==> config.mk <==
export PLATFORM = ihp-sg13g2
export DESIGN_NAME = mem_arbiter
export DESIGN_NICKNAME = d
export VERILOG_FILES = /design/src/rtl/rv32i_types.sv /design/src/rtl/mem_arbiter.sv
export SDC_FILE = /design/constraint.sdc
export NUM_CORES = 1
export LEC_CHECK = 0
export ABC_AREA = 1
export ABC_CLOCK_PERIOD_IN_PS = 5000
export BUFFER_PORTS_ARGS = -buffer_cell sg13g2_buf_2
export CORE_MARGIN = 30
export CORE_UTILIZATION = 50
export DETAILED_ROUTE_END_ITERATION = 6
export PLACE_DENSITY = 0.95
export SLEW_MARGIN = 25
export SYNTH_ARGS = -nofsm -noshare
export SYNTH_HDL_FRONTEND = slang
export SYNTH_SLANG_ARGS = --single-unit
==> constraint.sdc <==
create_clock -name clk -period 5 [get_ports clk]
set_input_delay 0.75 -clock clk [delete_from_list [all_inputs] [get_ports clk]]
set_output_delay 0.75 -clock clk [all_outputs]
set_load 0.005 [all_outputs]
==> src/rtl/rv32i_types.sv <==
// Shared type definitions for the memory arbiter.
//
// Contents:
//   arb_state_t  - arbiter FSM states (IDLE, BUSY_A, BUSY_B, DONE)
//   mem_req_t    - the downstream request fields, kept together as one struct
//   MEM_REQ_NONE - an all-zero request, used whenever the memory is left alone
//   port_a_req() - builds the downstream request for an instruction read
//   port_b_req() - builds the downstream request for a data read or write
package rv32i_types;

  typedef enum logic [1:0] {
    IDLE   = 2'd0,
    BUSY_A = 2'd1,
    BUSY_B = 2'd2,
    DONE   = 2'd3
  } arb_state_t;

  typedef struct packed {
    logic        read;
    logic        write;
    logic [3:0]  wmask;
    logic [31:0] address;
    logic [31:0] wdata;
  } mem_req_t;

  localparam mem_req_t MEM_REQ_NONE = '0;

  // The instruction port can only read, so the write fields stay zero.
  function automatic mem_req_t port_a_req(input logic [31:0] address);
    mem_req_t r;
    r         = MEM_REQ_NONE;
    r.read    = 1'b1;
    r.address = address;
    return r;
  endfunction

  // When the data port raises read and write together, the write is carried
  // out and the read is dropped. For a plain read the write fields are zero.
  function automatic mem_req_t port_b_req(input logic        rd,
                                          input logic        wr,
                                          input logic [3:0]  wmask,
                                          input logic [31:0] address,
                                          input logic [31:0] wdata);
    mem_req_t r;
    r         = MEM_REQ_NONE;
    r.read    = rd & ~wr;
    r.write   = wr;
    r.wmask   = wr ? wmask : 4'b0000;
    r.address = address;
    r.wdata   = wr ? wdata : 32'h0000_0000;
    return r;
  endfunction

endpackage

==> src/rtl/mem_arbiter.sv <==
// Two-port arbiter in front of a single-port memory.
//
// Port A (instruction fetch) may only read. Port B (data) may read or write.
// One access is in flight at a time. When both ports ask at once, the port
// that was not granted last in a tie wins. Each finished access is followed
// by a one-cycle DONE state, so a request that is still held after its
// response is never served a second time by mistake.
//
// Ports:
//   clk, rst                      clock, asynchronous active-high reset
//   read_a, address_a             port A request (held until resp_a)
//   resp_a, rdata_a               port A completion pulse and read data
//   read_b, write, wmask,
//   address_b, wdata              port B request (held until resp_b)
//   resp_b, rdata_b               port B completion pulse and read data
//   mem_read, mem_write,
//   mem_wmask, mem_address,
//   mem_wdata                     downstream request, held until mem_resp
//   mem_resp, mem_rdata           downstream completion and read data
//   proto_err                     sticky: port B asked to read and write at once
//
// Parameter:
//   DEFAULT_LAST  tie-break pointer after reset (1 = port B went last, so
//                 port A wins the first tie)
module mem_arbiter
  import rv32i_types::*;
#(
  parameter logic DEFAULT_LAST = 1'b1
) (
  input  logic        clk,
  input  logic        rst,

  input  logic        read_a,
  input  logic [31:0] address_a,
  output logic        resp_a,
  output logic [31:0] rdata_a,

  input  logic        read_b,
  input  logic        write,
  input  logic [3:0]  wmask,
  input  logic [31:0] address_b,
  input  logic [31:0] wdata,
  output logic        resp_b,
  output logic [31:0] rdata_b,

  output logic        mem_read,
  output logic        mem_write,
  output logic [3:0]  mem_wmask,
  output logic [31:0] mem_address,
  output logic [31:0] mem_wdata,
  input  logic        mem_resp,
  input  logic [31:0] mem_rdata,

  output logic        proto_err
);

  arb_state_t  state_q,     state_d;
  logic        last_q,      last_d;
  mem_req_t    mem_req_q,   mem_req_d;
  logic        resp_a_q,    resp_a_d;
  logic        resp_b_q,    resp_b_d;
  logic [31:0] rdata_a_q,   rdata_a_d;
  logic [31:0] rdata_b_q,   rdata_b_d;
  logic        proto_err_q, proto_err_d;

  logic want_a;
  logic want_b;
  logic grant_a;
  logic grant_b;

  // Grant decision. It only matters in IDLE. In a tie, last_q says who won
  // the previous tie (1 = port B), and the other port gets the grant. A port
  // that asks alone does not move the pointer.
  always_comb begin
    want_a  = read_a;
    want_b  = read_b | write;
    grant_a = 1'b0;
    grant_b = 1'b0;
    if (want_a && want_b) begin
      grant_a = last_q;
      grant_b = ~last_q;
    end else begin
      grant_a = want_a;
      grant_b = want_b;
    end
  end

  // Next-state logic for every register. The response pulses default to 0,
  // so each one lasts exactly the cycle after the downstream response.
  always_comb begin
    state_d     = state_q;
    last_d      = last_q;
    mem_req_d   = mem_req_q;
    resp_a_d    = 1'b0;
    resp_b_d    = 1'b0;
    rdata_a_d   = rdata_a_q;
    rdata_b_d   = rdata_b_q;
    proto_err_d = proto_err_q;

    unique case (state_q)
      IDLE: begin
        mem_req_d = MEM_REQ_NONE;
        if (grant_a) begin
          mem_req_d = port_a_req(address_a);
          state_d   = BUSY_A;
        end else if (grant_b) begin
          mem_req_d   = port_b_req(read_b, write, wmask, address_b, wdata);
          proto_err_d = proto_err_q | (read_b & write);
          state_d     = BUSY_B;
        end
        if (want_a && want_b) begin
          last_d = grant_b;
        end
      end

      // While busy, the requester inputs are ignored. The downstream request
      // stays fixed until the memory answers.
      BUSY_A: begin
        if (mem_resp) begin
          mem_req_d = MEM_REQ_NONE;
          rdata_a_d = mem_rdata;
          resp_a_d  = 1'b1;
          state_d   = DONE;
        end
      end

      BUSY_B: begin
        if (mem_resp) begin
          mem_req_d = MEM_REQ_NONE;
          rdata_b_d = mem_rdata;
          resp_b_d  = 1'b1;
          state_d   = DONE;
        end
      end

      // One idle cycle after a response. The requester sees its resp pulse
      // here and can drop its request before the arbiter looks again.
      DONE: begin
        mem_req_d = MEM_REQ_NONE;
        state_d   = IDLE;
      end

      default: begin
        mem_req_d = MEM_REQ_NONE;
        state_d   = IDLE;
      end
    endcase
  end

  // All state and every output live in this one register bank. Reset drops
  // any access in flight, so a late mem_resp arrives in IDLE and is ignored.
  always_ff @(posedge clk or posedge rst) begin
    if (rst) begin
      state_q     <= IDLE;
      last_q      <= DEFAULT_LAST;
      mem_req_q   <= MEM_REQ_NONE;
      resp_a_q    <= 1'b0;
      resp_b_q    <= 1'b0;
      rdata_a_q   <= 32'h0000_0000;
      rdata_b_q   <= 32'h0000_0000;
      proto_err_q <= 1'b0;
    end else begin
      state_q     <= state_d;
      last_q      <= last_d;
      mem_req_q   <= mem_req_d;
      resp_a_q    <= resp_a_d;
      resp_b_q    <= resp_b_d;
      rdata_a_q   <= rdata_a_d;
      rdata_b_q   <= rdata_b_d;
      proto_err_q <= proto_err_d;
    end
  end

  assign mem_read    = mem_req_q.read;
  assign mem_write   = mem_req_q.write;
  assign mem_wmask   = mem_req_q.wmask;
  assign mem_address = mem_req_q.address;
  assign mem_wdata   = mem_req_q.wdata;
  assign resp_a      = resp_a_q;
  assign resp_b      = resp_b_q;
  assign rdata_a     = rdata_a_q;
  assign rdata_b     = rdata_b_q;
  assign proto_err   = proto_err_q;

endmodule

==> run_results.csv, run 1 <==
group,metric,value,unit
critical_path,cp_max_fo,8,
timing,max_freq,0.5184,GHz
layout,final_cell_area,14980,um2
synthesis,synthCells,628,
detailed_routing,wl_per_cell,30.73,um
critical_path,crit_family,"buffers and inverters",
global_route,grt_max_degree,17,
detailed_routing,avgViaCountPerCell,5.660,
place,gp_congestion,0.5914,
synthesis,syn_area,11210,um2
timing,slew_headroom,0.8232,
cts,clk_latency,0.36,ns
synthesis,synth_top_cell_by_area,"dfrbpq_1",
cts,cts_resized,0,
floorplan,io_pins,275,
critical_path,path_cells,"buf_2, inv_2, nand2_2, nand2_2, nor2b_2, buf_1, buf_1, buf_1, buf_1, buf_1, nand2_1, nand3_1",
synthesis,synth_cell_types,21,
critical_path,slowest_stage,"buf_1",
critical_path,r2r_cells,9,
critical_path,cp_data_required_time,5.24,ns
global_route,grt.overflow.total,0,
detailed_routing,ant_nets,0,
synthesis,synth_seq_cells,140,
floorplan,die_height,209.7,um
layout,final_nets,1123,
synthesis,ys_seq_area_frac,0.6118,
synthesis,syn_avg_cell_area,17.85,um2
min_path,min_path_type,"flip-flop to flip-flop",
layout,diodes,0,
global_route,grt_pass1_vias,5722,
cts,clock-sinks,140,
detailed_routing,dr_total_vias,5632,
timing,min_period_over_period,0.3858,
global_route,grt_pass1_wl,44.19,mm
detailed_routing,initialDrtViolationCount,364,
critical_path,crit_buf_inv,7,
timing,finalSetupTns,0,ns
synthesis,ys_top_cells_by_area,"dfrbpq_1 (61%), nand2_1 (14%), nand3_1 (8.5%)",
critical_path,cp_common_cell,"buf_1",
timing,hold_viol_final,0,
outcome,status,"complete, but fails checks",
cts,postCtsHoldBufs,0,
detailed_routing,routed_wl,30.57,mm
critical_path,critPathArrivalTime,2.17,ns
power,leakagePower,572.0,nW
cts,ctsRootBufferMaster,"buf_8",
cts,clkTransAtPathRegs,0.02,ns
cts,cts_tree,"done",
timing,slew_violations,0,
place,portBuffers,274,
floorplan,taps,0,
detailed_routing,dr.pass1.iters,4,
critical_path,cp_num_cells,12,
cts,htree_levels,5,
global_route,antenna_found_initial,0,
place,dpl_cell_area,13410,um2
run,maxCapViolations,0,
cts,cts_buffers,49,
floorplan,rows,39,
floorplan,die_w,209.7,um
timing,fin_crit,1.929,ns
synthesis,synth_top_area_frac,0.6118,
layout,n_fill_cell,987,
critical_path,start_kind,"input port",
synthesis,syn-num-nets,766,
power,power.density,296.5,nW/um2
outcome,violations,"fanout limit",
floorplan,initial_utilization,0.5094,
global_route,grt_use_total,0.08981,
layout,drive_above_1_share,0.3327,
min_path,whs_path_depth,1,
power,vdd.ir_drop.worst,5620,uV
cts,clock_path_buffers,3,
cts,postCtsSetupBuffers,0,
timing,drv_fanout,1,
critical_path,critPathCaptureType,"flip-flop",
timing,setup_viol,0,
place,post-dp-hpwl,25.45,mm
floorplan,core,22010,um2
critical_path,crit_type,"input port to flip-flop",
timing,fin_skew,0.005543,ns
synthesis,ys_warn_count,1,
timing,rsz0062_at_grt,"no",
floorplan,fp.dieArea,43990,um2
timing,tightestPinTransition,0.4433,ns
layout,syn_to_final_growth,33.64,%
detailed_routing,drc,0,
critical_path,cp_slowest_stage_delay,0.19,ns
## logic make-up after synthesis
| family | after synthesis | synth area share |
|---|---|---|
| flops | 140 | 0.6118 |
| simple gates | 330 | 0.2334 |
| compound gates | 66 | 0.05390 |
| buf+inv | 89 | 0.09696 |
| xor+xnor | 3 | 0.003885 |
## area by class of cell
cell class | count | area, um2 | area share
Clock buffer | 49 | 1504 | 0.1004
Clock inverter | 12 | 65.32 | 0.004360
Inverter | 43 | 235.9 | 0.01575
Multi-Input combinational cell | 399 | 3264 | 0.2179
Sequential cell | 140 | 6858 | 0.4578
Timing Repair Buffer | 352 | 3052 | 0.2037
## state kept, by name, summed over array words and instances (netlist names), 2 cells and up
signal,count
mem_address,32
mem_wdata,32
rdata_a,32
rdata_b,32
mem_wmask,4
state_q,2
## per-stage QoR
step	power [mW]	util	hold WS [ns]	cells	setup WS (ns)
2_1_floorplan	2.738	-	0.2603	628	1.653
3_3_place_gp	3.061	0.6094	0.2741	934	2.862
3_5_place_dp	3.105	0.6094	0.2775	934	2.755
4_1_cts	4.466	0.6807	0.2841	995	3.125
5_1_grt	4.638	0.6807	0.2993	995	2.995
6_report	4.441	0.6807	0.2802	995	3.071
## synth_stat cells
| library cell | n |
|---|---|
| nor2_1 | 3 |
| buf_4 | 15 |
| buf_8 | 15 |
| buf_16 | 4 |
| inv_1 | 42 |
| xor2_1 | 1 |
| nor2_2 | 3 |
| nand2_2 | 2 |
| nand4_1 | 1 |
| inv_2 | 1 |
| a21oi_2 | 1 |
| nor3_1 | 1 |
| dfrbpq_1 | 140 |
| nand2b_1 | 1 |
| buf_1 | 6 |
| nand3_1 | 105 |
| nand2_1 | 213 |
| nor2b_2 | 1 |
| o21ai_1 | 65 |
| buf_2 | 6 |
| xnor2_1 | 2 |
## worst reg2reg max path, stage by stage, from the launching register on
cell and delay, ns:
dfrbpq_1 0.24, nor2_2 0.11, nor2b_2 0.17, buf_1 0.18, buf_1 0.16, buf_1 0.19
buf_1 0.17, buf_1 0.19, nand2_1 0.09, nand3_1 0.05
## cell usage in the layout (no fill, tap or decap)
cell        n
o21ai_1    65
buf_2     274
xor2_1      1
buf_8      33
nand4_1     1
buf_1      78
inv_1      54
dfrbpq_1  140
nor2_2      3
nand2_2     2
buf_16     16
a21oi_2     1
nand2_1   213
nor2b_2     1
xnor2_1     2
nor3_1      1
nor2_1      3
inv_2       1
nand2b_1    1
nand3_1   105
## path summary, 6_finish.rpt
| path | startpoint | end | slack [ns] |
|---|---|---|---|
| worst max-delay path | write | mem_address[7]$_DFFE_PP0P_ | 3.07 |
| worst min-delay path | last_q$_DFFE_PP1P_ | last_q$_DFFE_PP1P_ | 0.28 |
| worst max register to register | state_q[1]$_DFFE_PP0P_ | mem_address[7]$_DFFE_PP0P_ | 3.31 |
| worst min register to register | last_q$_DFFE_PP1P_ | last_q$_DFFE_PP1P_ | 0.28 |
| max in group asynchronous | rst | mem_address[24]$_DFFE_PP0P_ | 3.31 |
| min in group asynchronous | rst | rdata_a[2]$_DFFE_PP0P_ | 0.68 |
## power breakdown
part           switching [mW]  total, mW  internal (mW)
registers               0.140       2.21           2.07
logic                   0.497      0.877          0.380
clock network           0.399       1.35          0.954
## layer usage
metal,wire (um),global-route usage,part of all wire,vias up
Metal5,0,0,0,-
Metal1,-,-,-,2859
Metal3,11800,0.1231,0.39,168
Metal2,17330,0.2455,0.57,2605
Metal4,1445,0.004914,0.047,0
No activity file was read; power rests on OpenSTA's default activity.
==> run 2, diff against run 1 <==
--- a/config.mk
+++ b/config.mk
@@ -6,12 +6,12 @@
 export NUM_CORES = 1
 export LEC_CHECK = 0
 export ABC_AREA = 1
-export ABC_CLOCK_PERIOD_IN_PS = 5000
+export ABC_CLOCK_PERIOD_IN_PS = 1590
 export BUFFER_PORTS_ARGS = -buffer_cell sg13g2_buf_2
 export CORE_MARGIN = 30
-export CORE_UTILIZATION = 50
+export CORE_UTILIZATION = 45
 export DETAILED_ROUTE_END_ITERATION = 6
-export PLACE_DENSITY = 0.95
+export PLACE_DENSITY = 0.91
 export SLEW_MARGIN = 25
 export SYNTH_ARGS = -nofsm -noshare
 export SYNTH_HDL_FRONTEND = slang
==> constraint.sdc (replaced) <==
create_clock -name clk -period 1.59 [get_ports clk]
set_input_delay 0.2385 -clock clk [delete_from_list [all_inputs] [get_ports clk]]
set_output_delay 0.2385 -clock clk [all_outputs]
set_load 0.005 [all_outputs]
==> run_results.csv, run 2 (synthesis results as in run 1) <==
group,metric,value,unit
timing,hold_viol_final,0,
layout,final_cell_area,15110,um2
layout,final_nets,1139,
timing,slew_headroom,0.9056,
layout,drive_above_1_share,0.3353,
critical_path,cp_max_fo,8,
layout,n_fill_cell,1218,
cts,clk_latency,0.37,ns
detailed_routing,metal4_wirelength,1.550,mm
detailed_routing,drc,0,
layout,final-instance-count-excl-fill,1011,
min_path,min_path_type,"input port to flip-flop",
cts,htree_levels,5,
detailed_routing,dr_total_vias,5712,
cts,ctsRootBufferMaster,"buf_8",
floorplan,fp.dieArea,47450,um2
power,leakagePower,705.0,nW
cts,postCtsHoldBufs,0,
timing,tightestPinTransition,0.2367,ns
cts,postCtsSetupBuffers,0,
floorplan,taps,0,
floorplan,initial_utilization,0.4594,
detailed_routing,wl_per_cell,30.64,um
floorplan,rows,41,
timing,min_period_over_period,0.7781,
detailed_routing,routed_wl,30.97,mm
cts,clkTransAtPathRegs,0.03,ns
detailed_routing,wl_metal3,12.06,mm
layout,layout_common_cells,"buf_2 (281), nand2_1 (213), dfrbpq_1 (140)",
outcome,status,"complete, but fails checks",
cts,clock-sinks,140,
timing,finalSetupTns,0,ns
global_route,grt_use_total,0.08496,
outcome,violations,"fanout limit",
timing,setup_viol,0,
critical_path,crit_type,"flip-flop to flip-flop",
detailed_routing,top_layer_used,"Metal4",
detailed_routing,wl_metal2,17.36,mm
critical_path,critPathArrivalTime,1.48,ns
floorplan,io_pins,275,
critical_path,cp_data_required_time,1.83,ns
global_route,grt_pass1_wl,44.55,mm
layout,diodes,0,
timing,rsz0062_at_grt,"no",
place,dp.cells,950,
timing,drv_fanout,1,
run,maxCapViolations,0,
floorplan,die_w,217.8,um
cts,clock_path_buffers,3,
power,vdd.ir_drop.worst,13600,uV
global_route,grt_pass1_vias,5760,
critical_path,start_kind,"flip-flop",
timing,fin_skew,0.008706,ns
power,power.density,929.0,nW/um2
layout,syn_to_final_growth,34.83,%
layout,layout_commonest_cell,"buf_2",
timing,max_freq,0.8083,GHz
detailed_routing,ant_nets,0,
detailed_routing,dr.pass1.iters,4,
timing,fin_crit,1.237,ns
place,post-dp-hpwl,25.73,mm
detailed_routing,initialDrtViolationCount,339,
floorplan,die_height,217.8,um
global_route,grt.overflow.total,0,
place,portBuffers,274,
cts,cts_tree,"done",
critical_path,critPathCaptureType,"flip-flop",
floorplan,core,24400,um2
global_route,grt_max_degree,17,
place,gp_congestion,0.5850,
global_route,antenna_found_initial,0,
cts,cts_buffers,49,
cts,cts_resized,0,
place,dpl_cell_area,13540,um2
timing,slew_violations,0,
detailed_routing,avgViaCountPerCell,5.650,
-- run 2: layout make-up --
cell class | count | area [um2] | area share
multi-input cells | 399 | 3264 | 0.2160
flip-flops and latches | 140 | 6858 | 0.4538
inverters | 43 | 241.3 | 0.01597
clock buffers | 49 | 1504 | 0.09952
repair buffers | 368 | 3181 | 0.2104
clock inverters | 12 | 65.32 | 0.004322
-- run 2: stage by stage --
| stage | utilization | worst slack, ns | power (mW) | hold WS [ns] |
|---|---|---|---|---|
| after floorplan | - | 0.5342 | 8.575 | 0.2603 |
| after global placement | 0.5551 | 0.3561 | 9.712 | 0.2765 |
| after detailed placement | 0.5551 | 0.3150 | 9.840 | 0.2804 |
| after CTS | 0.6194 | 0.3531 | 14.14 | 0.01927 |
| after global routing | 0.6194 | 0.2302 | 14.69 | 0.02133 |
| final | 0.6194 | 0.3528 | 14.04 | 0.04176 |
-- run 2: worst paths after layout --
kind	start	endpoint	slack [ns]	depth (start not counted)
max	state_q[1]$_DFFE_PP0P_	mem_address[5]$_DFFE_PP0P_	0.35	6
min	wdata[20]	mem_wdata[20]$_DFFE_PP0P_	0.04	3
max reg2reg	state_q[1]$_DFFE_PP0P_	mem_address[5]$_DFFE_PP0P_	0.35	6
min reg2reg	rdata_a[26]$_DFFE_PP0P_	rdata_a[26]$_DFFE_PP0P_	0.29	2
max in group asynchronous	rst	rdata_a[12]$_DFFE_PP0P_	0.95	4
min in group asynchronous	rst	rdata_a[1]$_DFFE_PP0P_	0.11	2
-- run 2: metal layers --
metal / track usage / vias to the layer above
Metal5: 0 / -
Metal2: 0.2263 / 2646
Metal4: 0.005097 / 0
Metal1: - / 2889
Metal3: 0.1205 / 177
-- run 2: power breakdown --
group / internal, mW / total, mW / switching [mW]
Combinational: 1.24 / 2.83 / 1.59
Sequential: 6.51 / 6.96 / 0.447
Clock: 3.00 / 4.25 / 1.25
-- run 2: worst max-delay path, stage by stage, from the launching register on --
cell      delay, ns
dfrbpq_1       0.25
xnor2_1        0.17
nor2_2         0.17
buf_1          0.18
buf_1          0.19
nand2_1        0.10
nand3_1        0.05
==> run 3, diff against run 2 <==
--- a/config.mk
+++ b/config.mk
@@ -5,13 +5,13 @@
 export SDC_FILE = /design/constraint.sdc
 export NUM_CORES = 1
 export LEC_CHECK = 0
-export ABC_AREA = 1
-export ABC_CLOCK_PERIOD_IN_PS = 1590
+export ABC_AREA = 0
+export ABC_CLOCK_PERIOD_IN_PS = 1090
 export BUFFER_PORTS_ARGS = -buffer_cell sg13g2_buf_2
 export CORE_MARGIN = 30
-export CORE_UTILIZATION = 45
+export CORE_UTILIZATION = 43
 export DETAILED_ROUTE_END_ITERATION = 6
-export PLACE_DENSITY = 0.91
+export PLACE_DENSITY = 0.89
 export SLEW_MARGIN = 25
 export SYNTH_ARGS = -nofsm -noshare
 export SYNTH_HDL_FRONTEND = slang
==> constraint.sdc (replaced) <==
create_clock -name clk -period 1.09 [get_ports clk]
set_input_delay 0.1635 -clock clk [delete_from_list [all_inputs] [get_ports clk]]
set_output_delay 0.1635 -clock clk [all_outputs]
set_load 0.005 [all_outputs]
==> run_results.csv, run 3 <==
group,metric,value,unit
outcome,status,"complete, but fails checks",
outcome,violations,"fanout limit",
synthesis,synth_compound_area_frac,0.08082,
detailed_routing,wl_per_cell,38.25,um
cts,clock_path_buffers,3,
cts,clkTransAtPathRegs,0.03,ns
synthesis,ys_warn_count,1,
critical_path,worstReg2RegEnd,"mem_address[30]$_DFFE_PP0P_",
timing,max_freq,0.9680,GHz
global_route,antenna_found_initial,0,
global_route,grt_pass1_vias,5511,
place,portBuffers,274,
synthesis,syn_area,10140,um2
cts,cts_buffers,49,
layout,final-instance-count-excl-fill,902,
floorplan,fp.dieArea,45610,um2
layout,final_nets,1030,
layout,drive_above_1_share,0.4080,
synthesis,synth_seq_cells,140,
place,gp_congestion,0.6201,
timing,drv_fanout,1,
timing,hold_viol_final,0,
timing,min_period_over_period,0.9478,
critical_path,cp_data_required_time,1.32,ns
synthesis,syn_avg_cell_area,23.80,um2
synthesis,synth_top_cell_by_area,"dfrbpq_1",
place,dp.cells,749,
timing,slew_violations,0,
critical_path,r2r_cells,6,
layout,syn_to_final_growth,57.65,%
timing,fin_crit,1.033,ns
synthesis,synth.cells.most_frequent,"dfrbpq_1 (140), a22oi_1 (69), mux2_1 (64), nand2_1 (64), inv_1 (40)",
floorplan,rows,40,
timing,fin_skew,0.01086,ns
run,maxCapViolations,0,
critical_path,crit_type,"flip-flop to flip-flop",
synthesis,ys_seq_area_frac,0.6765,
timing,slew_headroom,0.9016,
detailed_routing,routed_wl,34.50,mm
power,internal-power,17.11,mW
critical_path,start_kind,"flip-flop",
floorplan,io_pins,275,
cts,ctsRootBufferMaster,"buf_8",
critical_path,critPathCaptureType,"flip-flop",
power,power_frac_seq,0.483,
detailed_routing,dr_total_vias,5387,
layout,diodes,0,
detailed_routing,drc,0,
detailed_routing,avgViaCountPerCell,5.972,
layout,layout_common_cells,"buf_2 (295), dfrbpq_1 (138), dlygate4sd3_1 (88)",
detailed_routing,dr.pass1.iters,5,
detailed_routing,ant_nets,0,
critical_path,critPathArrivalTime,1.27,ns
synthesis,synth_top_area_frac,0.6765,
critical_path,r2r_slack,0.06,ns
synthesis,muxShareOfSynthArea,0.1145,
place,post-dp-hpwl,23.24,mm
layout,layout_commonest_cell,"buf_2",
power,power.density,1389,nW/um2
synthesis,ys_top_cells_by_area,"dfrbpq_1 (68%), mux2_1 (11%), a22oi_1 (7.4%)",
cts,cts_tree,"done",
synthesis,synthCells,426,
synthesis,synth_comb_area_leader,"multiplexers",
floorplan,die_height,213.6,um
power,swShare,0.2296,
floorplan,initial_utilization,0.4380,
global_route,grt.overflow.total,0,
synthesis,synth_cell_types,20,
critical_path,cp_max_fo,8,
critical_path,crit_end,"mem_address[30]$_DFFE_PP0P_",
power,vdd.ir_drop.worst,19740,uV
power,combPwrFrac,0.235,
synthesis,yosys.cell_count.top_type,"dfrbpq_1",
critical_path,startpoint,"state_q[1]$_DFFE_PP0P_",
min_path,min_path_type,"input port to flip-flop",
timing,setup_viol,0,
power,leakagePower,629.2,nW
cts,htree_levels,5,
synthesis,syn-num-nets,564,
timing,tightestPinTransition,0.2466,ns
timing,finalSetupTns,0,ns
cts,clock-sinks,140,
power,power_frac_clock,0.282,
power,switching_power,5.100,mW
floorplan,die_w,213.6,um
critical_path,r2r_start,"state_q[1]$_DFFE_PP0P_",
min_path,hp-start,"address_b[7]",
global_route,grt_max_degree,17,
global_route,grt_use_total,0.09553,
cts,clk_latency,0.37,ns
synthesis,yosys.area_share.simple,0.05852,
synthesis,synth_ff_type,"dfrbpq_1",
synthesis,synthXorXnorAreaFrac,0.002864,
detailed_routing,initialDrtViolationCount,366,
floorplan,core,23150,um2
floorplan,taps,0,
global_route,grt_pass1_wl,47.12,mm
## run 3: changes by cell type after synthesis, moves of 4 or more
| cell | before | now |
|---|---|---|
| a22oi_1 | 0 | 69 |
| buf_1 | 6 | 0 |
| buf_16 | 4 | 0 |
| buf_4 | 15 | 11 |
| buf_8 | 15 | 10 |
| mux2_1 | 0 | 64 |
| nand2_1 | 213 | 64 |
| nand3_1 | 105 | 1 |
| o21ai_1 | 65 | 3 |
## run 3: layout make-up
| class | count | area, um2 |
|---|---|---|
| Clock inverter | 12 | 65.32 |
| Inverter | 40 | 223.2 |
| Sequential cell | 140 | 6862 |
| Timing Repair Buffer | 443 | 4714 |
| Fill cell | 926 | 7165 |
| Clock buffer | 49 | 1504 |
| Multi-Input combinational cell | 218 | 2618 |
## run 3: worst max-delay path, stage by stage, from the launching register on
cell	delay, ns
dfrbpq_2	0.21
nor2_2	0.10
and3_2	0.17
buf_4	0.13
buf_1	0.13
a22oi_1	0.11
nand2_1	0.07
## run 3: kinds of logic after synthesis
kind of cell | after synthesis
DFF | 140
buffers and inverters | 68
xor gates and xnor gates | 2
muxes | 64
AOI/OAI and AO/OA | 76
and+or+nand+nor | 76
## run 3: metal layers
metal | up-vias | part of all wire | track usage | routed length [um]
Metal3 | 226 | 0.41 | 0.1419 | 14160
Metal2 | 2610 | 0.54 | 0.2462 | 18690
Metal1 | 2549 | - | - | -
Metal4 | 2 | 0.048 | 0.005972 | 1644
Metal5 | - | 0 | 0 | 0
## run 3: worst min-delay path by stage
stage | to | slack, ns | cells past startpoint
4_1_cts | mem_wdata[17]$_DFFE_PP0P_ | 0.00008 | 3
3_3_place_gp | mem_address[13]$_DFFE_PP0P_ | 0.27 | 2
5_1_grt | mem_address[13]$_DFFE_PP0P_ | 0.0003 | 3
6_report | mem_address[7]$_DFFE_PP0P_ | 0.01 | 3
2_1_floorplan | mem_address[0]$_DFFE_PP0P_ | 0.27 | 2
3_5_place_dp | mem_address[10]$_DFFE_PP0P_ | 0.27 | 2
## run 3: power by group through the flow
stage | Combinational [mW] | Sequential (mW) | Clock [mW]
2_1_floorplan | 2.23 | 10.6 | 0
3_3_place_gp | 4.63 | 10.6 | 0
3_5_place_dp | 4.77 | 10.7 | 0
4_1_cts | 5.01 | 10.7 | 6.28
5_1_grt | 5.63 | 10.9 | 6.55
6_report | 5.22 | 10.7 | 6.27
## run 3: what timing repair did
item | CTS | global route
setup buffers | 0 | 4
endpoints found under the hold margin | 103 | 1
hold buffers | 87 | 1
pin swaps | 0 | 3
endpoints found under the setup margin | 15 | 24
resized for setup | 5 | 10
## run 3: stage by stage
step | cell area, um2 | setup WS, ns | hold slack, ns | util | total power [mW]
6_report | 15990 | 0.05689 | 0.01010 | 0.6905 | 22.21
3_3_place_gp | 12890 | -0.002963 | 0.2690 | 0.5568 | 15.27
5_1_grt | 15990 | -0.01122 | 0.0002814 | 0.6905 | 23.06
3_5_place_dp | 12910 | -0.07029 | 0.2746 | 0.5574 | 15.47
2_1_floorplan | 10150 | 0.1092 | 0.2682 | - | 12.82
4_1_cts | 15910 | 0.01467 | 0.00007605 | 0.6870 | 21.98
